This run uses the IHP SG13G2 PDK with a modified .lib file. The gates' delay, capacitance and power values were changed, so the results differ from those of the original IHP SG13G2. The other PDK files (.lef, .gds, wire RC) are unchanged.

==> src/rtl/jtdd_prog_sched_pkg.sv <==
// Shared types and constants for the ROM-download write scheduler.
//   sched_state_t : FSM states of the SDRAM write sequencer
//   prog_entry_t  : one captured download write (word address, byte, active-low mask)
//   is_noop_mask  : true when an entry enables neither byte and needs no SDRAM access
package jtdd_prog_sched_pkg;

    localparam int SDRAM_AW = 22;
    localparam int ENTRY_W  = SDRAM_AW + 8 + 2;

    typedef enum logic [1:0] {
        ST_IDLE = 2'd0,
        ST_REQ  = 2'd1,
        ST_WAIT = 2'd2
    } sched_state_t;

    typedef struct packed {
        logic [SDRAM_AW-1:0] addr;
        logic [7:0]          data;
        logic [1:0]          mask;
    } prog_entry_t;

    function automatic logic is_noop_mask(input logic [1:0] mask);
        return mask == 2'b11;
    endfunction

endpackage

==> src/rtl/jtdd_prog_fifo.sv <==
// Small synchronous FIFO holding captured download writes until SDRAM accepts them.
//   clk, rst   : clock, asynchronous active-high reset (pointers only)
//   push, din  : write request and entry; ignored when full unless a pop happens too
//   pop        : discard the head entry; ignored when empty
//   dout       : head entry (valid while empty=0)
//   full/empty : occupancy flags derived from the pointers
module jtdd_prog_fifo #(
    parameter int AW = 2,
    parameter int DW = 32
) (
    input  logic          clk,
    input  logic          rst,
    input  logic          push,
    input  logic          pop,
    input  logic [DW-1:0] din,
    output logic [DW-1:0] dout,
    output logic          full,
    output logic          empty
);

    localparam int DEPTH = 1 << AW;
    localparam logic [AW:0] PTR_ONE = {{AW{1'b0}}, 1'b1};

    logic [DW-1:0] mem_q [DEPTH];
    logic [AW:0]   wr_ptr_q, wr_ptr_d;
    logic [AW:0]   rd_ptr_q, rd_ptr_d;
    logic          do_push, do_pop;

    // Pointers carry one extra wrap bit so full and empty can be told apart.
    assign empty = (wr_ptr_q == rd_ptr_q);
    assign full  = (wr_ptr_q[AW] != rd_ptr_q[AW]) &&
                   (wr_ptr_q[AW-1:0] == rd_ptr_q[AW-1:0]);
    assign dout  = mem_q[rd_ptr_q[AW-1:0]];

    // A push into a full FIFO still succeeds when the head leaves in the same cycle:
    // the freed slot is exactly the one the write pointer addresses.
    always_comb begin
        do_pop   = pop & ~empty;
        do_push  = push & (~full | do_pop);
        wr_ptr_d = do_push ? wr_ptr_q + PTR_ONE : wr_ptr_q;
        rd_ptr_d = do_pop  ? rd_ptr_q + PTR_ONE : rd_ptr_q;
    end

    always_ff @(posedge clk or posedge rst) begin
        if (rst) begin
            wr_ptr_q <= '0;
            rd_ptr_q <= '0;
        end else begin
            wr_ptr_q <= wr_ptr_d;
            rd_ptr_q <= rd_ptr_d;
        end
    end

    always_ff @(posedge clk) begin
        if (do_push) begin
            mem_q[wr_ptr_q[AW-1:0]] <= din;
        end
    end

endmodule

==> src/rtl/jtdd_prog_sched.sv <==
// Sequences ROM-download writes into the SDRAM controller write port.
// Every rising edge of prog_we captures {addr,data,mask} into a FIFO; entries are
// replayed as req/ack/rdy write transactions, decoupling ioctl pacing from SDRAM
// latency. dwnld_busy stays high until the FIFO has drained.
//   clk, rst                  : clock, asynchronous active-high reset
//   downloading               : ioctl download window; its rising edge clears the errors
//   prog_we/addr/data/mask    : write strobe and payload (mask active-low)
//   prog_full                 : FIFO full, advisory back-pressure
//   sdram_req/addr/din/wrmask : registered write request to the SDRAM controller
//   sdram_ack, sdram_rdy      : one-cycle pulses: request accepted / write committed
//   dwnld_busy                : downloading, entries pending, or a transaction in flight
//   ovf_err, tout_err         : sticky: entry dropped on full FIFO / rdy never arrived
module jtdd_prog_sched
    import jtdd_prog_sched_pkg::*;
#(
    parameter int FIFO_AW = 2,
    parameter int TOUT    = 255
) (
    input  logic        clk,
    input  logic        rst,
    input  logic        downloading,
    input  logic        prog_we,
    input  logic [21:0] prog_addr,
    input  logic [7:0]  prog_data,
    input  logic [1:0]  prog_mask,
    output logic        prog_full,
    output logic        sdram_req,
    output logic [21:0] sdram_addr,
    output logic [15:0] sdram_din,
    output logic [1:0]  sdram_wrmask,
    input  logic        sdram_ack,
    input  logic        sdram_rdy,
    output logic        dwnld_busy,
    output logic        ovf_err,
    output logic        tout_err
);

    // The timer only has to count 0..TOUT-1 before the abort fires.
    localparam int TW = (TOUT > 1) ? $clog2(TOUT) : 1;
    localparam logic [TW-1:0] TOUT_LAST = TW'(TOUT - 1);
    localparam logic [TW-1:0] TIMER_ONE = {{(TW-1){1'b0}}, 1'b1};

    sched_state_t        state_q, state_d;
    logic                req_q, req_d;
    logic [21:0]         addr_q, addr_d;
    logic [15:0]         din_q, din_d;
    logic [1:0]          mask_q, mask_d;
    logic [TW-1:0]       timer_q, timer_d;
    logic                ovf_q, ovf_d;
    logic                tout_q, tout_d;
    logic                prog_we_q;
    logic                downloading_q;

    logic                push_req;
    logic                dl_rise;
    logic                pop;
    logic                fifo_full, fifo_empty;
    prog_entry_t         push_entry, head_entry;

    assign push_req   = prog_we & ~prog_we_q;
    assign dl_rise    = downloading & ~downloading_q;
    assign push_entry = '{addr: prog_addr, data: prog_data, mask: prog_mask};

    jtdd_prog_fifo #(
        .AW (FIFO_AW),
        .DW (ENTRY_W)
    ) u_fifo (
        .clk   (clk),
        .rst   (rst),
        .push  (push_req),
        .pop   (pop),
        .din   (push_entry),
        .dout  (head_entry),
        .full  (fifo_full),
        .empty (fifo_empty)
    );

    // The head entry stays in the FIFO for the whole transaction and is popped only
    // when the write is committed (or abandoned), so busy covers in-flight writes.
    always_comb begin
        state_d = state_q;
        req_d   = req_q;
        addr_d  = addr_q;
        din_d   = din_q;
        mask_d  = mask_q;
        timer_d = timer_q;
        ovf_d   = ovf_q;
        tout_d  = tout_q;
        pop     = 1'b0;

        if (dl_rise) begin
            ovf_d  = 1'b0;
            tout_d = 1'b0;
        end

        case (state_q)
            ST_IDLE: begin
                if (!fifo_empty) begin
                    if (is_noop_mask(head_entry.mask)) begin
                        pop = 1'b1;
                    end else begin
                        req_d   = 1'b1;
                        addr_d  = head_entry.addr;
                        din_d   = {head_entry.data, head_entry.data};
                        mask_d  = head_entry.mask;
                        state_d = ST_REQ;
                    end
                end
            end
            ST_REQ: begin
                if (sdram_ack) begin
                    req_d   = 1'b0;
                    timer_d = '0;
                    if (sdram_rdy) begin
                        pop     = 1'b1;
                        state_d = ST_IDLE;
                    end else begin
                        state_d = ST_WAIT;
                    end
                end
            end
            ST_WAIT: begin
                if (sdram_rdy) begin
                    pop     = 1'b1;
                    state_d = ST_IDLE;
                end else if (timer_q == TOUT_LAST) begin
                    tout_d  = 1'b1;
                    pop     = 1'b1;
                    state_d = ST_IDLE;
                end else begin
                    timer_d = timer_q + TIMER_ONE;
                end
            end
            default: begin
                state_d = ST_IDLE;
                req_d   = 1'b0;
            end
        endcase

        // A simultaneous pop frees a slot, so only an unmatched push into a full FIFO is lost.
        if (push_req && fifo_full && !pop) begin
            ovf_d = 1'b1;
        end
    end

    always_ff @(posedge clk or posedge rst) begin
        if (rst) begin
            state_q       <= ST_IDLE;
            req_q         <= 1'b0;
            addr_q        <= '0;
            din_q         <= '0;
            mask_q        <= 2'b11;
            timer_q       <= '0;
            ovf_q         <= 1'b0;
            tout_q        <= 1'b0;
            prog_we_q     <= 1'b0;
            downloading_q <= 1'b0;
        end else begin
            state_q       <= state_d;
            req_q         <= req_d;
            addr_q        <= addr_d;
            din_q         <= din_d;
            mask_q        <= mask_d;
            timer_q       <= timer_d;
            ovf_q         <= ovf_d;
            tout_q        <= tout_d;
            prog_we_q     <= prog_we;
            downloading_q <= downloading;
        end
    end

    assign prog_full    = fifo_full;
    assign sdram_req    = req_q;
    assign sdram_addr   = addr_q;
    assign sdram_din    = din_q;
    assign sdram_wrmask = mask_q;
    assign ovf_err      = ovf_q;
    assign tout_err     = tout_q;
    assign dwnld_busy   = downloading | ~fifo_empty | (state_q != ST_IDLE);

endmodule

==> config.mk <==
export PLATFORM = ihp-sg13g2
export DESIGN_NAME = jtdd_prog_sched
export DESIGN_NICKNAME = d
export VERILOG_FILES = /design/src/rtl/jtdd_prog_sched_pkg.sv /design/src/rtl/jtdd_prog_fifo.sv /design/src/rtl/jtdd_prog_sched.sv
export SDC_FILE = /design/constraint.sdc
export NUM_CORES = 1
export LEC_CHECK = 0
export BUFFER_PORTS_ARGS = -buffer_cell sg13g2_buf_2
export CAP_MARGIN = 25
export CORE_MARGIN = 25
export CORE_UTILIZATION = 50
export DETAILED_ROUTE_END_ITERATION = 12
export LIB_FILES = /design/modified/sg13g2_stdcell_typ_1p20V_25C.lib
export PLACE_DENSITY_LB_ADDON = 0.1
export SYNTH_ARGS = -nofsm -noshare
export SYNTH_HDL_FRONTEND = slang
export SYNTH_SLANG_ARGS = --single-unit
==> constraint.sdc <==
create_clock -name clk -period 1.31 [get_ports clk]
set_clock_uncertainty 0.1 [all_clocks]
set_input_delay 0 -clock clk [delete_from_list [all_inputs] [get_ports clk]]
set_output_delay 0 -clock clk [all_outputs]
set_load 0.1 [all_outputs]
==> ihp-sg13g2_excerpts/config.mk <==
# Some lines of ihp-sg13g2/config.mk
# The design's config.mk overrides what is set with ?=.
export DONT_USE_CELLS += \
sg13g2_lgcp_1 \
sg13g2_sighold \
sg13g2_slgcp_1 \
sg13g2_dfrbp_2
export MIN_ROUTING_LAYER    ?= Metal2
export MAX_ROUTING_LAYER    ?= Metal5
==> ihp-sg13g2_excerpts/tech.lef <==
# Some lines of ihp-sg13g2/lef/sg13g2_tech.lef
LAYER Metal1
  TYPE ROUTING ;
  DIRECTION HORIZONTAL ;
  PITCH 0.42 ;
  WIDTH 0.16 ;
END Metal1
LAYER Metal2
  TYPE ROUTING ;
  DIRECTION VERTICAL ;
  PITCH 0.48 ;
  WIDTH 0.20 ;
END Metal2
LAYER Metal3
  TYPE ROUTING ;
  DIRECTION HORIZONTAL ;
  PITCH 0.42 ;
  WIDTH 0.20 ;
END Metal3
LAYER Metal4
  TYPE ROUTING ;
  DIRECTION VERTICAL ;
  PITCH 0.48 ;
  WIDTH 0.20 ;
END Metal4
LAYER Metal5
  TYPE ROUTING ;
  DIRECTION HORIZONTAL ;
  PITCH 0.42 ;
  WIDTH 0.20 ;
END Metal5
# Some lines of ihp-sg13g2/lef/sg13g2_stdcell.lef
SITE CoreSite
  CLASS CORE ;
  SIZE 0.48 BY 3.78 ;
END CoreSite
==> ihp-sg13g2_excerpts/setRC.tcl <==
# Some lines of ihp-sg13g2/setRC.tcl
# kohm/um and pF/um, for estimates until the routed wires are extracted.
set_layer_rc -layer Metal2 -resistance 2.53519E-03 -capacitance 1.69121E-04
set_layer_rc -layer Metal3 -resistance 1.54329E-03 -capacitance 1.82832E-04
set_layer_rc -layer Metal4 -resistance 6.31424E-04 -capacitance 1.66454E-04
set_layer_rc -layer Metal5 -resistance 6.84051E-04 -capacitance 8.57431E-05
set_wire_rc -signal -resistance 2.07259E-03 -capacitance 1.73072E-04
set_wire_rc -clock -resistance 2.48603E-03 -capacitance 1.44812E-04
==> ihp-sg13g2_excerpts/modified/cells.lib <==
/* modified .lib (not the original values) */
/* Excerpt of the modified library that the flow read. It holds, for a selection of cell families,
   the type with the most instances after synthesis of run 1. Some cells of the worst setup path
   after synthesis of run 1 are included. Delay tables are given for some arcs of that path, cut to
   the rows and columns near its slews and loads. Of an arc's conditions, only those that set its
   delay on the path are kept. Further tables are examples, with their first few index points only.
   Other cells, attributes and tables are omitted. */
/* /design/modified/sg13g2_stdcell_typ_1p20V_25C.lib (modified) */
library (sg13g2_stdcell_typ_1p20V_25C) {
  delay_model : table_lookup;
  capacitive_load_unit (1,pf);
  leakage_power_unit : "1pW";
  time_unit : "1ns";
  voltage_unit : "1V";
  input_threshold_pct_fall : 50;
  input_threshold_pct_rise : 50;
  nom_voltage : 1.2;
  output_threshold_pct_fall : 50;
  output_threshold_pct_rise : 50;
  slew_lower_threshold_pct_fall : 20;
  slew_lower_threshold_pct_rise : 20;
  slew_upper_threshold_pct_fall : 80;
  slew_upper_threshold_pct_rise : 80;
  power_lut_template (POWER_7x7ds1) {
    variable_1 : input_transition_time;
    variable_2 : total_output_net_capacitance;
  }
  lu_table_template (TIMING_DELAY_7x7ds1) {
    variable_1 : input_net_transition;
    variable_2 : total_output_net_capacitance;
  }
  power_lut_template (passive_POWER_7x1ds1) {
    variable_1 : input_transition_time;
  }
  cell (sg13g2_a21o_1) {
    area : 12.7008;
    cell_leakage_power : 275.435;
    pin (X) {
      direction : "output";
      function : "((A1*A2)+B1)";
      timing () {
        related_pin : "A2";
        timing_sense : positive_unate;
        timing_type : combinational;
        when : "!B1";
        cell_rise (TIMING_DELAY_7x7ds1) {
          index_1 ("0.0186, 0.0966, 0.174");
          index_2 ("0.001, 0.0234");
          values ( \
            "0.0914662, 0.1677", \
            "0.127344, 0.204036", \
            "0.153545, 0.231419" \
          );
        }
      }
    }
    pin (A1) {
      direction : "input";
      capacitance : 0.00230994;
      rise_capacitance : 0.00230348;
      fall_capacitance : 0.00231641;
    }
    pin (A2) {
      direction : "input";
      capacitance : 0.00238624;
      rise_capacitance : 0.00242368;
      fall_capacitance : 0.00234879;
    }
    pin (B1) {
      direction : "input";
      capacitance : 0.00223689;
      rise_capacitance : 0.00229157;
      fall_capacitance : 0.00218221;
    }
  }
  cell (sg13g2_and3_1) {
    area : 12.7008;
    cell_leakage_power : 300.657;
    pin (X) {
      direction : "output";
      function : "(A*B*C)";
      timing () {
        related_pin : "C";
        timing_sense : positive_unate;
        timing_type : combinational;
        cell_rise (TIMING_DELAY_7x7ds1) {
          index_1 ("0.0186, 0.0966, 0.174, 0.3294");
          index_2 ("0.001, 0.0234, 0.039, 0.0648, 0.108, 0.18");
          values ( \
            "0.057661, 0.0998614, 0.124561, 0.164709, 0.231694, 0.343198", \
            "0.07392, 0.116486, 0.141131, 0.181324, 0.248237, 0.359666", \
            "0.0855562, 0.128939, 0.153724, 0.193954, 0.260961, 0.372441", \
            "0.103309, 0.148365, 0.17315, 0.21344, 0.280438, 0.391918" \
          );
        }
      }
    }
    pin (A) {
      direction : "input";
      capacitance : 0.00220608;
      rise_capacitance : 0.00219988;
      fall_capacitance : 0.00221226;
    }
    pin (B) {
      direction : "input";
      capacitance : 0.00218754;
      rise_capacitance : 0.00222418;
      fall_capacitance : 0.00215089;
    }
    pin (C) {
      direction : "input";
      capacitance : 0.00219456;
      rise_capacitance : 0.00224165;
      fall_capacitance : 0.00214746;
    }
  }
  cell (sg13g2_buf_1) {
    area : 7.2576;
    cell_leakage_power : 297.856;
    pin (X) {
      direction : "output";
      function : "A";
      internal_power () {
        related_pin : "A";
        rise_power (POWER_7x7ds1) {
          index_1 ("0.0186, 0.0966, 0.174");
          index_2 ("0.001, 0.0234, 0.039");
          values ( \
            "0.00342865, 0.00367465, 0.00366833", \
            "0.00326583, 0.00346747, 0.00351355", \
            "0.00328862, 0.00343654, 0.00344171" \
          );
        }
      }
    }
    pin (A) {
      direction : "input";
      capacitance : 0.00242183;
      rise_capacitance : 0.00245322;
      fall_capacitance : 0.00239043;
    }
  }
  cell (sg13g2_buf_8) {
    area : 23.5872;
    pin (X) {
      direction : "output";
      function : "A";
      timing () {
        related_pin : "A";
        timing_sense : positive_unate;
        timing_type : combinational;
        cell_fall (TIMING_DELAY_7x7ds1) {
          index_1 ("0.0186, 0.0966");
          index_2 ("0.001, 0.1872, 0.312");
          values ( \
            "0.0485414, 0.0990097, 0.126513", \
            "0.0771525, 0.128552, 0.156101" \
          );
        }
      }
    }
    pin (A) {
      direction : "input";
      capacitance : 0.00916538;
      rise_capacitance : 0.00931847;
      fall_capacitance : 0.00901231;
    }
  }
  cell (sg13g2_dfrbpq_1) {
    area : 48.9888;
    cell_leakage_power : 934.244;
    pin (Q) {
      direction : "output";
      function : "IQ";
      timing () {
        related_pin : "CLK";
        timing_sense : non_unate;
        timing_type : rising_edge;
        cell_rise (TIMING_DELAY_7x7ds1) {
          index_1 ("0.0186, 0.0966");
          index_2 ("0.001, 0.0234");
          values ( \
            "0.101603, 0.144011", \
            "0.126024, 0.168806" \
          );
        }
      }
    }
    pin (CLK) {
      direction : "input";
      capacitance : 0.00254811;
      rise_capacitance : 0.0027318;
      fall_capacitance : 0.00233379;
      internal_power () {
        rise_power (passive_POWER_7x1ds1) {
          index_1 ("0.0186, 0.0966, 0.174");
          values ( \
            "0.00927931, 0.00895482, 0.008977" \
          );
        }
      }
    }
    pin (D) {
      direction : "input";
      capacitance : 0.00130605;
      rise_capacitance : 0.00129677;
      fall_capacitance : 0.00131534;
    }
    pin (RESET_B) {
      direction : "input";
      capacitance : 0.00467973;
      rise_capacitance : 0.00468886;
      fall_capacitance : 0.00467211;
    }
    ff (IQ,IQN) {
      clear : "RESET_B'";
      clocked_on : "CLK";
      next_state : "D";
    }
  }
  cell (sg13g2_inv_1) {
    area : 5.4432;
    cell_leakage_power : 93.2447;
    pin (Y) {
      direction : "output";
      function : "!(A)";
      timing () {
        related_pin : "A";
        timing_sense : negative_unate;
        timing_type : combinational;
        cell_rise (TIMING_DELAY_7x7ds1) {
          index_1 ("0.0186, 0.0966");
          index_2 ("0.001, 0.0234");
          values ( \
            "0.0207703, 0.0857459", \
            "0.0402317, 0.128653" \
          );
        }
      }
    }
    pin (A) {
      direction : "input";
      capacitance : 0.00338359;
      rise_capacitance : 0.00344466;
      fall_capacitance : 0.00332254;
    }
  }
  cell (sg13g2_mux2_1) {
    area : 18.144;
    cell_leakage_power : 480.361;
    pin (X) {
      direction : "output";
      function : "(!S*A0)+(S*A1)";
      timing () {
        related_pin : "S";
        timing_sense : negative_unate;
        timing_type : combinational;
        when : "(A0 * !A1)";
        cell_rise (TIMING_DELAY_7x7ds1) {
          index_1 ("0.0186, 0.0966");
          index_2 ("0.001, 0.0234");
          values ( \
            "0.0693372, 0.110882", \
            "0.0893178, 0.130925" \
          );
        }
      }
      internal_power () {
        related_pin : "S";
        rise_power (POWER_7x7ds1) {
          index_1 ("0.0186, 0.0966");
          index_2 ("0.001, 0.0234");
          values ( \
            "0.008986, 0.0093628", \
            "0.00889558, 0.00925326" \
          );
        }
      }
    }
    pin (A0) {
      direction : "input";
      capacitance : 0.00275274;
      rise_capacitance : 0.00279478;
      fall_capacitance : 0.0027107;
    }
    pin (A1) {
      direction : "input";
      capacitance : 0.00285576;
      rise_capacitance : 0.00289763;
      fall_capacitance : 0.0028139;
    }
    pin (S) {
      direction : "input";
      capacitance : 0.00499981;
      rise_capacitance : 0.00504562;
      fall_capacitance : 0.00495399;
    }
  }
  cell (sg13g2_nand2_1) {
    area : 7.2576;
    cell_leakage_power : 134.868;
    pin (Y) {
      direction : "output";
      function : "!(A*B)";
      timing () {
        related_pin : "A";
        timing_sense : negative_unate;
        timing_type : combinational;
        cell_rise (TIMING_DELAY_7x7ds1) {
          index_1 ("0.0186, 0.0966");
          index_2 ("0.001, 0.0234");
          values ( \
            "0.0229452, 0.0877289", \
            "0.0441427, 0.130808" \
          );
        }
      }
    }
    pin (A) {
      direction : "input";
      capacitance : 0.0026262;
      rise_capacitance : 0.00266415;
      fall_capacitance : 0.00258824;
    }
    pin (B) {
      direction : "input";
      capacitance : 0.00271009;
      rise_capacitance : 0.00281739;
      fall_capacitance : 0.00260278;
    }
  }
  cell (sg13g2_nor2_1) {
    area : 7.2576;
    cell_leakage_power : 206.48;
    pin (Y) {
      direction : "output";
      function : "!(A+B)";
    }
    pin (A) {
      direction : "input";
      capacitance : 0.00307109;
      rise_capacitance : 0.0030423;
      fall_capacitance : 0.00309987;
    }
    pin (B) {
      direction : "input";
      capacitance : 0.00294825;
      rise_capacitance : 0.0030227;
      fall_capacitance : 0.00287379;
    }
  }
  cell (sg13g2_nor3_1) {
    area : 9.072;
    pin (Y) {
      direction : "output";
      function : "!(A+B+C)";
      timing () {
        related_pin : "C";
        timing_sense : negative_unate;
        timing_type : combinational;
        cell_fall (TIMING_DELAY_7x7ds1) {
          index_1 ("0.0186, 0.0966, 0.174");
          index_2 ("0.001, 0.0234");
          values ( \
            "0.015273, 0.0469165", \
            "0.030351, 0.0764435", \
            "0.0382786, 0.0984237" \
          );
        }
      }
    }
    pin (A) {
      direction : "input";
      capacitance : 0.00304109;
      rise_capacitance : 0.00299983;
      fall_capacitance : 0.00308234;
    }
    pin (B) {
      direction : "input";
      capacitance : 0.00305248;
      rise_capacitance : 0.00304278;
      fall_capacitance : 0.0030622;
    }
    pin (C) {
      direction : "input";
      capacitance : 0.00292775;
      rise_capacitance : 0.00300594;
      fall_capacitance : 0.00284955;
    }
  }
  cell (sg13g2_o21ai_1) {
    area : 9.072;
    cell_leakage_power : 350.793;
    pin (Y) {
      direction : "output";
      function : "!((A1+A2)*B1)";
      timing () {
        related_pin : "A1";
        timing_sense : negative_unate;
        timing_type : combinational;
        cell_rise (TIMING_DELAY_7x7ds1) {
          index_1 ("0.0186, 0.0966");
          index_2 ("0.001, 0.0234");
          values ( \
            "0.0601573, 0.201264", \
            "0.0858135, 0.230429" \
          );
        }
      }
    }
    pin (A1) {
      direction : "input";
      capacitance : 0.00310183;
      rise_capacitance : 0.00318705;
      fall_capacitance : 0.00301661;
    }
    pin (A2) {
      direction : "input";
      capacitance : 0.00307335;
      rise_capacitance : 0.00324534;
      fall_capacitance : 0.00290137;
    }
    pin (B1) {
      direction : "input";
      capacitance : 0.00295286;
      rise_capacitance : 0.00303565;
      fall_capacitance : 0.00287007;
    }
  }
  cell (sg13g2_or4_1) {
    area : 14.5152;
    cell_leakage_power : 243.254;
    pin (X) {
      direction : "output";
      function : "(A+B+C+D)";
      timing () {
        related_pin : "A";
        timing_sense : positive_unate;
        timing_type : combinational;
        cell_rise (TIMING_DELAY_7x7ds1) {
          index_1 ("0.0186, 0.0966");
          index_2 ("0.001, 0.0234, 0.039");
          values ( \
            "0.058093, 0.117984, 0.155983", \
            "0.0951418, 0.154901, 0.192913" \
          );
        }
      }
    }
    pin (A) {
      direction : "input";
      capacitance : 0.00258785;
      rise_capacitance : 0.00260102;
      fall_capacitance : 0.00257468;
    }
    pin (B) {
      direction : "input";
      capacitance : 0.00249715;
      rise_capacitance : 0.00253225;
      fall_capacitance : 0.00246206;
    }
    pin (C) {
      direction : "input";
      capacitance : 0.00246439;
      rise_capacitance : 0.00251537;
      fall_capacitance : 0.00241342;
    }
    pin (D) {
      direction : "input";
      capacitance : 0.00238229;
      rise_capacitance : 0.00248657;
      fall_capacitance : 0.00227801;
    }
  }
  cell (sg13g2_tiehi) {
    area : 7.2576;
    cell_leakage_power : 128.907;
    pin (L_HI) {
      direction : "output";
      function : "1";
    }
  }
  cell (sg13g2_xnor2_1) {
    area : 14.5152;
    cell_leakage_power : 549.243;
    pin (Y) {
      direction : "output";
      function : "!(A^B)";
      timing () {
        related_pin : "A";
        timing_sense : positive_unate;
        timing_type : combinational;
        when : "B";
        cell_rise (TIMING_DELAY_7x7ds1) {
          index_1 ("0.0186, 0.0966");
          index_2 ("0.001, 0.0234");
          values ( \
            "0.0714663, 0.138085", \
            "0.101832, 0.169416" \
          );
        }
      }
    }
    pin (A) {
      direction : "input";
      capacitance : 0.00505961;
      rise_capacitance : 0.00508948;
      fall_capacitance : 0.00502974;
    }
    pin (B) {
      direction : "input";
      capacitance : 0.00457948;
      rise_capacitance : 0.00459865;
      fall_capacitance : 0.00456031;
    }
  }
}
# results with the modified .lib
# == The excerpt's cells in the synthesized netlist of run 1 ==
# synth_cell_usage
lib_cell,count,area_um2
dfrbpq_1,181,8867.0
mux2_1,158,2866.8
buf_1,16,116.1
buf_8,13,306.6
nand2_1,13,94.3
o21ai_1,12,108.9
nor2_1,10,72.6
inv_1,9,49.0
xnor2_1,8,116.1
and3_1,4,50.8
a21o_1,3,38.1
nor3_1,3,27.2
or4_1,1,14.5
tiehi,1,7.3
other types (13),74,1711.0
total,506,14446.3

# == Cell delays on the worst setup path before layout of run 1 ==
# Ideal clock, no wire load.
# synth_launch
path_kind,flip-flop to flip-flop
launch_clk_at_ns,0.0000
# synth_arcs
lib_cell,arc,edge_in_out,input_transition_ns,fanout,load_cap_pF,cell_delay_ns,t_out_ns
dfrbpq_1,CLK->Q,rise->rise,0.0000,1,0.0093,0.1115,0.1115
buf_8,A->X,rise->rise,0.0319,9,0.0611,0.0661,0.1776
xnor2_1,A->Y,rise->rise,0.0338,3,0.0073,0.0962,0.2738
and3_1,C->X,rise->rise,0.0898,2,0.1022,0.2379,0.5117
and3_1,C->X,rise->rise,0.2370,2,0.0052,0.1011,0.6128
a21o_1,A2->X,rise->rise,0.0246,1,0.0041,0.1049,0.7177
buf_4,A->X,rise->rise,0.0362,6,0.0280,0.0788,0.7965
nor3_1,C->Y,rise->fall,0.0349,1,0.0028,0.0212,0.8177
buf_2,A->X,fall->fall,0.0203,6,0.0415,0.0895,0.9072
buf_8,A->X,fall->fall,0.0572,10,0.0495,0.0760,0.9832
mux2_1,S->X,fall->rise,0.0270,1,0.0013,0.0720,1.0552
# synth_path_end
arrival_ns,1.0552
t_required_ns,1.1359
slack_ns,0.0807

# results with the modified .lib
==> qor.tcl, run 1 <==
set qor(io-pin-count) 83
set qor(power-per-cell-area_mw_per_mm2) 1180
set qor(fmaxAchievable_mhz) 786
set qor(core.rowCount) 44
set qor(sw_ratio) 0.312
set qor(dr.first_iter.drc_count) 157
set qor(clkLatencyLatePin_ns) 0.28
set qor(drv_slew) 0
set qor(power.share.clock) 0.178
set qor(period_minus_slack_ns) 1.27
set qor(layout_commonest_cell) {dfrbpq_1}
set qor(finalWeightedCongestion) 0.511
set qor(antenna_left) 0
set qor(switching_power_uw) 6980
set qor(power_leakage_uw) 1.65
set qor(die_w_um) 220
set qor(netlist-cell-type-count) 27
set qor(cts-htree-levels) 5
set qor(hold-worst-slack_ns) 0.0372
set qor(wire_per_inst_um) 28.8
set qor(status) {finished, violations left}
set qor(area.growth.synth_to_final_pct) 31.2
set qor(dieHeight_um) 220
set qor(postLayoutCoreUtil) 0.673
set qor(irDropWorstVdd_mv) 17.9
set qor(routed_via_density) 5.56
set qor(ys_seq_area_frac) 0.614
set qor(violations) {fanout limit}
set qor(grtUsageTotal) 0.0687
set qor(fp.dieArea_sq_mm) 0.0484
set qor(cts-root-to-sink-buffers) 3
set qor(total_internal_power_uw) 15400
set qor(num-nets-final) 879
set qor(detailed_place.area_sq_mm) 0.0164
set qor(grt_pass1_vias) 5368
set qor(worstHoldPathType) {input pin to flip-flop}
set qor(drtPass1Iterations) 4
set qor(clk_pin_slew_ns) 0.02
set qor(max-slew-margin-rel) 0.864
set qor(cts_inserted_buffers) 49
set qor(setup_tns_ns) 0
set qor(number_of_storage_elements_in_the_synthesis_netlist) 181
set qor(setup.reg_to_reg.worst_slack_ns) 0.04
set qor(max_cap_viols) 0
set qor(tritoncts) {done}
set qor(rsz_0062_raised_after_global_routing) {yes}
set qor(timing.critical_path.required_ns) 1.41
set qor(worst_path_max_delay_cell) {a21o_1}
set qor(totalWireLength_um) 24400
set qor(timing.setup.critical_path_class) {flip-flop to flip-flop}
set qor(post-layout-total-power_uw) 22400
set qor(start_util) 0.513
set qor(n_antenna_cell) 0
set qor(globalRoute.totalOverflow) 0
set qor(drive_above_1_share) 0.219
set qor(timing_worst_slew_pin_value_ns) 0.340
set qor(max_stage_delay_ns) 0.16
set qor(post-route-cell-area_sq_mm) 0.0190
set qor(syn_std_cell_area_sq_mm) 0.0144
set qor(most-common-layout-cells) {176 x dfrbpq_1, 158 x mux2_1, 128 x tiehi}
set qor(path_common_cell) {a21o_1}
set qor(placement.io_buffers) 82
set qor(comb_power_share) 0.359
set qor(synthesized_netlist_cell_count) 506
set qor(yosysWarningCount) 1
set qor(cts_root_buf) {buf_8}
set qor(grt_pass1_wl_um) 37900
set qor(via_count) 4726
set qor(power_frac_seq) 0.463
set qor(drt_drc_violations_left) 0
set qor(dp.final_hpwl_um) 17900
set qor(crit_path_arrival_time_ns) 1.37
set qor(critical_path_peak_fanout) 7
set qor(endpoint_kind) {flip-flop}
set qor(synth.avg_cell_area_sq_um) 28.5
set qor(antenna_found_initial) 0
set qor(critical_path.cell_chain) {nand3b_1 > a21o_1 > and3_1 > a21o_1 > buf_1 > nor3_2 > buf_2 > buf_4 > xor2_1}
set qor(grt_max_degree) 17
set qor(tap_cells) 0
set qor(startpoint_type) {flip-flop}
set qor(placeableCoreArea_sq_mm) 0.0282
set qor(finalCritPeriodShare) 0.972
set qor(setup_viol) 0
set qor(drv_fanout) 1
set qor(finalHoldViolations) 0
set qor(cts_num_sinks) 181
-- cells in the mapped netlist --
cell      count  area share
mux4_1       32       0.084
or4_1         1      0.0010
o21ai_1      12      0.0075
buf_1        16      0.0080
tiehi         1     0.00050
and3_1        4      0.0035
nor2_1       10      0.0050
inv_1         9      0.0034
a21o_1        3      0.0026
buf_2         4      0.0025
and2_1        3      0.0019
and4_1        1      0.0010
buf_8        13       0.021
nor2b_1       2      0.0013
nor3_2        3      0.0034
nor3_1        3      0.0019
dfrbpq_1    181        0.61
xor2_1        8      0.0080
xnor2_1       8      0.0080
buf_4         4      0.0040
nand3b_1      3      0.0026
mux2_1      158        0.20
nand3_1       4      0.0025
nand2_1      13      0.0065
nand2b_1      4      0.0025
nand4_1       4      0.0030
a21oi_1       2      0.0013
-- cell type report --
type                       count  area (sq um)
fill                        1232          9220
sequential                   181          8880
multi-input combinational    278          5020
timing repair buffer         194          2480
clock buffer                  60          1600
tie                          128           929
inverter                       9          49.0
-- per-stage QoR --
| stage | worst slack, ns | cells |
|---|---|---|
| 2_1_floorplan | 0.0807 | 633 |
| 3_3_place_gp | -0.0270 | 739 |
| 3_5_place_dp | -0.0467 | 739 |
| 4_1_cts | 0.0147 | 841 |
| 5_1_grt | -0.0477 | 850 |
| 6_report | 0.0372 | 850 |
-- power groups by stage --
stage / logic, uW / registers, uW / clock network, uW
floorplan: 5010 / 11600 / 0
global placement: 7880 / 10300 / 0
detailed placement: 7950 / 10400 / 0
CTS: 8060 / 10400 / 4070
global route: 8540 / 10600 / 4310
finish: 8030 / 10400 / 3990
-- timing repair --
| item | CTS | global route |
|---|---|---|
| gates resized for setup | 3 | 13 |
| hold buffers | 40 | 0 |
| endpoints found under the setup margin | 63 | 85 |
| setup buffers | 2 | 9 |
| hold endpoints to repair | 150 | 0 |
| pin swaps | 4 | 3 |
-- worst paths after layout --
check	start	to	cells after the start
min	sdram_rdy	tout_err$_DFF_PP0_	3
max in group asynchronous	rst	sdram_addr[18]$_DFFE_PP0P_	5
min in group asynchronous	rst	sdram_din[10]$_DFFE_PP0P_	3
max	state_q[1]$_DFFE_PP0P_	u_fifo.wr_ptr_q[2]$_DFFE_PP0P_	9
min reg2reg	sdram_addr[6]$_DFFE_PP0P_	sdram_addr[6]$_DFFE_PP0P_	1
max reg2reg	state_q[1]$_DFFE_PP0P_	u_fifo.wr_ptr_q[2]$_DFFE_PP0P_	9
-- kinds of logic after synthesis --
logic type / count (synthesis) / synth area share
XOR/XNOR: 16 / 0.0161
buffers and inverters: 46 / 0.0392
other: 1 / 0.000502
multiplexers: 190 / 0.283
flip-flops: 181 / 0.614
AND/OR/NAND/NOR: 55 / 0.0362
AO/OA/AOI/OAI: 17 / 0.0114
-- registers in the layout (all words and copies together) (netlist names) --
signal and count:
downloading_q 1, ovf_err 1, prog_we_q 1, sdram_addr 22
sdram_din 8, sdram_req 1, sdram_wrmask 2, state_q 2
timer_q 8, tout_err 1, u_fifo.mem_q 128, u_fifo.rd_ptr_q 3
u_fifo.wr_ptr_q 3
-- routing by layer --
layer / track usage / routed length, um
Metal2: 0.168 / 13500
Metal3: 0.112 / 10800
Metal4: 0 / 120
Metal5: 0 / 0
-- critical path: cells and delay by family (launching register included) --
family                    cells  cell delay (ns)
AOI/OAI and AO/OA             2             0.30
xor gates and xnor gates      1             0.10
buffers and inverters         3             0.26
DFF                           1             0.14
and+or+nand+nor               3             0.27
Note: power is estimated with default switching activity, not from simulation.
==> run 2, diff against run 1 <==
--- a/config.mk
+++ b/config.mk
@@ -7,3 +7,3 @@
 export LEC_CHECK = 0
-export BUFFER_PORTS_ARGS = -buffer_cell sg13g2_buf_2
+export BUFFER_PORTS_ARGS = -buffer_cell sg13g2_buf_1
 export CAP_MARGIN = 25
@@ -14,2 +14,3 @@
 export PLACE_DENSITY_LB_ADDON = 0.1
+export SLEW_MARGIN = 20
 export SYNTH_ARGS = -nofsm -noshare
==> constraint.sdc (replaced) <==
create_clock -name clk -period 1.31 [get_ports clk]
set_clock_uncertainty 0.1 [all_clocks]
set_input_delay 0.0655 -clock clk [delete_from_list [all_inputs] [get_ports clk]]
set_output_delay 0.0655 -clock clk [all_outputs]
set_load 0.1 [all_outputs]
# results with the modified .lib
==> qor.tcl, run 2 (synthesis results as in run 1) <==
set qor(switching_power_uw) 6990
set qor(layout_commonest_cell) {dfrbpq_1}
set qor(cts_inserted_buffers) 49
set qor(cts-root-to-sink-buffers) 3
set qor(io-pin-count) 83
set qor(core.rowCount) 44
set qor(grtUsageTotal) 0.0681
set qor(wire_per_inst_um) 28.5
set qor(drt_drc_violations_left) 0
set qor(placeableCoreArea_sq_mm) 0.0282
set qor(sw_ratio) 0.314
set qor(timing.critical_path.required_ns) 1.41
set qor(drv_slew) 0
set qor(antenna_found_initial) 0
set qor(path_common_cell) {buf_2}
set qor(globalRoute.totalOverflow) 0
set qor(largest_register_ffs) 128
set qor(num-nets-final) 882
set qor(routed_via_density) 5.52
set qor(hold-worst-slack_ns) 0.0442
set qor(metal4_wirelength_um) 52
set qor(start_util) 0.513
set qor(post-route-cell-area_sq_mm) 0.0187
set qor(power.share.clock) 0.180
set qor(finalWeightedCongestion) 0.507
set qor(post-layout-total-power_uw) 22200
set qor(most-common-layout-cells) {180 x dfrbpq_1, 158 x mux2_1, 128 x tiehi}
set qor(timing.setup.critical_path_class) {flip-flop to flip-flop}
set qor(total_internal_power_uw) 15200
set qor(die_w_um) 220
set qor(area.growth.synth_to_final_pct) 29.5
set qor(finalHoldViolations) 0
set qor(cts_num_sinks) 181
set qor(cts_root_buf) {buf_8}
set qor(drv_fanout) 1
set qor(timing_worst_slew_pin_value_ns) 0.334
set qor(status) {finished, violations left}
set qor(drtPass1Iterations) 4
set qor(max-slew-margin-rel) 0.867
set qor(grt_pass1_wl_um) 37500
set qor(worst_setup_path_startpoint) {timer_q[3]$_DFFE_PP0P_}
set qor(final_cell_count_no_fill) 853
set qor(period_minus_slack_ns) 1.27
set qor(groute.layer.metal2.usage) 0.171
set qor(clk_pin_slew_ns) 0.02
set qor(fin_ws_ns) 0.0387
set qor(crit_path_arrival_time_ns) 1.37
set qor(cpLargestDelayFamily) {simple AND/OR/NAND/NOR gates}
set qor(placement.io_buffers) 82
set qor(critical_path_peak_fanout) 6
set qor(metal3WireLength_um) 10700
set qor(fmaxAchievable_mhz) 787
set qor(power_leakage_uw) 1.66
set qor(grt_use_metal4) 0
set qor(place_inst) 741
set qor(grt_pass1_vias) 5351
set qor(totalWireLength_um) 24300
set qor(metal2_wirelength_um) 13600
set qor(violations) {fanout limit}
set qor(fp.dieArea_sq_mm) 0.0484
set qor(global_routing_usage_on_metal3) 0.108
set qor(timing.critical_path.buf_inv) 3
set qor(power-per-cell-area_mw_per_mm2) 1190
set qor(irDropWorstVdd_mv) 7.98
set qor(dp.final_hpwl_um) 18000
set qor(finalCritPeriodShare) 0.970
set qor(dr.first_iter.drc_count) 204
set qor(max_cap_viols) 0
set qor(pre_cts_ws_ns) -0.00906
set qor(rsz_0062_raised_after_global_routing) {yes}
set qor(antenna_left) 0
set qor(detailed_place.area_sq_mm) 0.0162
set qor(startpoint_type) {flip-flop}
set qor(power_frac_seq) 0.464
set qor(via_count) 4712
set qor(clkLatencyLatePin_ns) 0.29
set qor(grt_max_degree) 17
set qor(cts-htree-levels) 5
set qor(setup_viol) 0
set qor(startpoint_of_the_worst_slack_reg_to_reg_timing_path) {timer_q[3]$_DFFE_PP0P_}
set qor(n_antenna_cell) 0
set qor(tritoncts) {done}
set qor(drive_above_1_share) 0.117
set qor(busiest_metal_layer_after_global_routing) {Metal2}
set qor(tap_cells) 0
set qor(worst_path_max_delay_cell) {or4_1}
set qor(min_from) {downloading}
set qor(max_stage_delay_ns) 0.20
set qor(dieHeight_um) 220
set qor(worstHoldPathType) {input pin to flip-flop}
set qor(endpoint_kind) {flip-flop}
set qor(comb_power_share) 0.355
set qor(critical_path.cell_chain) {nand4_1 > or4_1 > and3_1 > a21o_1 > buf_2 > nor3_2 > buf_8 > buf_2 > mux2_1}
-- run 2: cell count changes in the layout (fill, tap and decap cells not counted), sizes merged --
| cell | delta |
|---|---|
| buf | +4 |
| dlygate4sd3 | -1 |
-- run 2: metrics by stage --
| stage | util | setup TNS, ns |
|---|---|---|
| final | 0.664 | 0 |
| after global routing | 0.664 | -4.02 |
| after CTS | 0.654 | 0 |
| after detailed placement | 0.574 | -0.0263 |
| after global placement | 0.574 | -0.000493 |
| after floorplan | - | 0 |
-- run 2: worst reg2reg max path, stage delays in order, from the launching register on --
cell and delay, ns:
dfrbpq_2 0.12, nand4_1 0.13, or4_1 0.20, and3_1 0.05
a21o_1 0.15, buf_2 0.09, nor3_2 0.10, buf_8 0.09
buf_2 0.06, mux2_1 0.09
-- run 2: timing repair --
action                                 in CTS  in global routing
setup endpoints to repair                  62                139
pin swaps                                   2                  6
endpoints found under the hold margin     144                  1
hold buffers                               38                  1
setup buffers                               1                 12
resized for setup                           2                 17
-- run 2: power by group through the flow --
stage | sequential [uW] | clock [uW] | combinational [uW]
after floorplan | 11600 | 0 | 5010
after global placement | 10300 | 0 | 7720
after detailed placement | 10400 | 0 | 7810
after CTS | 10400 | 4060 | 7920
after global routing | 10500 | 4310 | 8390
final | 10300 | 4010 | 7900
-- run 2: layout make-up --
| type | count | area (sq um) |
|---|---|---|
| Clock buffer | 60 | 1600 |
| Fill cell | 1242 | 9480 |
| Inverter | 9 | 49.0 |
| Multi-Input combinational cell | 278 | 5010 |
| Sequential cell | 181 | 8870 |
| Tie cell | 128 | 929 |
| Timing Repair Buffer | 197 | 2240 |
-- run 2: layer usage --
| layer | vias up | share of wire |
|---|---|---|
| Metal1 | 2565 | - |
| Metal5 | - | 0 |
| Metal2 | 2132 | 0.56 |
| Metal4 | 0 | 0.0021 |
| Metal3 | 15 | 0.44 |
-- run 2: final timing paths --
path	end	slack [ns]	cells past startpoint
hold / removal	downloading_q$_DFF_PP0_	0.04	2
max in group asynchronous	tout_err$_DFF_PP0_	0.52	6
setup / recovery	u_fifo.mem_q[0][8]$_DFFE_PP_	0.04	9
min in group asynchronous	sdram_din[14]$_DFFE_PP0P_	0.18	3
hold reg to reg	sdram_addr[2]$_DFFE_PP0P_	0.09	1
setup reg to reg	u_fifo.mem_q[0][8]$_DFFE_PP_	0.04	9
==> run 3, diff against run 2 <==
MAX_ROUTING_LAYER = Metal4   (was not set)
# results with the modified .lib
==> qor.tcl, run 3 (synthesis results as in run 1) <==
set qor(r2r_cells) 10
set qor(irDropWorstVdd_mv) 7.85
set qor(drv_fanout) 1
set qor(drt_drc_violations_left) 0
set qor(power_leakage_uw) 1.65
set qor(tap_cells) 0
set qor(grt_max_degree) 17
set qor(grt_pass1_vias) 5382
set qor(fp.dieArea_sq_mm) 0.0484
set qor(finalHoldViolations) 0
set qor(drive_above_1_share) 0.120
set qor(post-route-cell-area_sq_mm) 0.0189
set qor(critical_path.cell_chain) {xnor2_1 > nand3_1 > nand4_1 > a21o_1 > buf_2 > nor3_2 > buf_8 > buf_8 > buf_16 > mux2_1}
set qor(min_from) {sdram_addr[2]$_DFFE_PP0P_}
set qor(cts_num_sinks) 181
set qor(cts-htree-levels) 5
set qor(max_stage_delay_ns) 0.20
set qor(dr.first_iter.drc_count) 204
set qor(io-pin-count) 83
set qor(place_inst) 741
set qor(rsz_0062_raised_after_global_routing) {yes}
set qor(violations) {fanout limit}
set qor(placeableCoreArea_sq_mm) 0.0282
set qor(worst_path_max_delay_cell) {a21o_1}
set qor(num-nets-final) 890
set qor(pre_cts_ws_ns) -0.00906
set qor(worstHoldPathType) {flip-flop to flip-flop}
set qor(fill_cells) 1225
set qor(startpoint_of_the_worst_slack_reg_to_reg_timing_path) {u_fifo.rd_ptr_q[0]$_DFFE_PP0P_}
set qor(timing.setup.critical_path_class) {flip-flop to flip-flop}
set qor(hold-path-cell-count) 1
set qor(grt_pass1_wl_um) 37600
set qor(antenna_found_initial) 0
set qor(clk_pin_slew_ns) 0.02
set qor(core.rowCount) 44
set qor(cts_root_buf) {buf_8}
set qor(fmaxAchievable_mhz) 780
set qor(path_common_cell) {buf_8}
set qor(die_w_um) 220
set qor(startpoint_type) {flip-flop}
set qor(totalWireLength_um) 24400
set qor(timing.critical_path.buf_inv) 4
set qor(finalWeightedCongestion) 0.626
set qor(status) {finished, violations left}
set qor(fin_ws_ns) 0.0286
set qor(critical_path_peak_fanout) 8
set qor(globalRoute.totalOverflow) 0
set qor(period_minus_slack_ns) 1.28
set qor(worst_r2r_endpoint) {u_fifo.mem_q[1][16]$_DFFE_PP_}
set qor(power-per-cell-area_mw_per_mm2) 1180
set qor(largest_register_ffs) 128
set qor(cpLargestDelayFamily) {buffers and inverters}
set qor(area.growth.synth_to_final_pct) 31.1
set qor(detailed_place.area_sq_mm) 0.0162
set qor(n_antenna_cell) 0
set qor(cts_inserted_buffers) 49
set qor(layout_commonest_cell) {dfrbpq_1}
set qor(dp.final_hpwl_um) 18000
set qor(tritoncts) {done}
set qor(crit_path_arrival_time_ns) 1.39
set qor(grtUsageTotal) 0.0942
set qor(max-slew-margin-rel) 0.866
set qor(placement.io_buffers) 82
set qor(endpoint_kind) {flip-flop}
set qor(setup.reg_to_reg.worst_slack_ns) 0.03
set qor(setup_viol) 0
set qor(most-common-layout-cells) {180 x dfrbpq_1, 158 x mux2_1, 128 x tiehi}
set qor(hold-path-endpoint) {sdram_addr[2]$_DFFE_PP0P_}
set qor(final_cell_count_no_fill) 861
set qor(setup_tns_ns) 0
set qor(routed_via_density) 5.48
set qor(antenna_left) 0
set qor(drv_slew) 0
set qor(finalCritPeriodShare) 0.978
set qor(clkLatencyLatePin_ns) 0.29
set qor(start_util) 0.513
set qor(dieHeight_um) 220
set qor(wire_per_inst_um) 28.3
set qor(drtPass1Iterations) 4
set qor(timing.critical_path.required_ns) 1.42
set qor(cts-root-to-sink-buffers) 3
set qor(via_count) 4722
set qor(max_cap_viols) 0
set qor(timing_worst_slew_pin_value_ns) 0.335
[run 3: cell types whose count changed in the layout (fill, tap and decap cells not counted)]
| cell | previous run | this run |
|---|---|---|
| buf_1 | 123 | 127 |
| dlygate4sd3_1 | 39 | 40 |
| buf_8 | 45 | 47 |
| buf_2 | 22 | 20 |
| buf_16 | 21 | 25 |
| buf_4 | 7 | 6 |
[run 3: per-layer routing]
layer,routed length (um),vias up,GRT usage
Metal1,-,2582,-
Metal2,13700,2121,0.170
Metal3,10600,19,0.108
Metal4,121,0,0
Metal5,0,-,-
[run 3: where the power goes]
| part | total [uW] | switching [uW] | internal [uW] |
|---|---|---|---|
| Clock | 3990 | 1730 | 2260 |
| Sequential | 10300 | 926 | 9400 |
| Combinational | 7970 | 4340 | 3630 |
| Total | 22300 | 6990 | 15300 |
[run 3: timing repair]
| item | 4_1_cts | 5_1_grt |
|---|---|---|
| pin swaps | 2 | 6 |
| setup buffers | 1 | 20 |
| endpoints found under the setup margin | 62 | 141 |
| cloned | 0 | 0 |
| hold endpoints to repair | 144 | 2 |
| gates resized for setup | 2 | 28 |
| hold buffers | 38 | 2 |
[run 3: area by class of cell]
class | count | area (sq um) | share of cell area
Timing Repair Buffer | 205 | 2480 | 0.131
Tie cell | 128 | 929 | 0.0490
Clock buffer | 60 | 1600 | 0.0847
Inverter | 9 | 49.0 | 0.00259
Sequential cell | 181 | 8870 | 0.468
Multi-Input combinational cell | 278 | 5010 | 0.265
[run 3: how the worst max path moves through the flow]
stage / from / endpoint / slack, ns / cells past startpoint
after detailed placement: timer_q[3]$_DFFE_PP0P_ / u_fifo.mem_q[3][0]$_DFFE_PP_ / -0.009 / 8
after floorplan: u_fifo.rd_ptr_q[0]$_DFFE_PP0P_ / u_fifo.mem_q[3][10]$_DFFE_PP_ / 0.08 / 10
after CTS: u_fifo.rd_ptr_q[0]$_DFFE_PP0P_ / u_fifo.mem_q[0][27]$_DFFE_PP_ / 0.001 / 9
after global routing: u_fifo.rd_ptr_q[0]$_DFFE_PP0P_ / u_fifo.mem_q[0][6]$_DFFE_PP_ / -0.09 / 9
final: u_fifo.rd_ptr_q[0]$_DFFE_PP0P_ / u_fifo.mem_q[1][16]$_DFFE_PP_ / 0.03 / 10
after global placement: timer_q[3]$_DFFE_PP0P_ / u_fifo.mem_q[3][1]$_DFFE_PP_ / -0.0005 / 8
[run 3: stage by stage]
step / total power [uW] / util / hold slack [ns]
floorplan: 16700 / - / -0.0136
global placement: 18000 / 0.574 / 0.0370
detailed placement: 18200 / 0.574 / 0.0376
CTS: 22300 / 0.654 / 0.00425
global route: 23300 / 0.672 / 0.0691
finish: 22300 / 0.672 / 0.0931
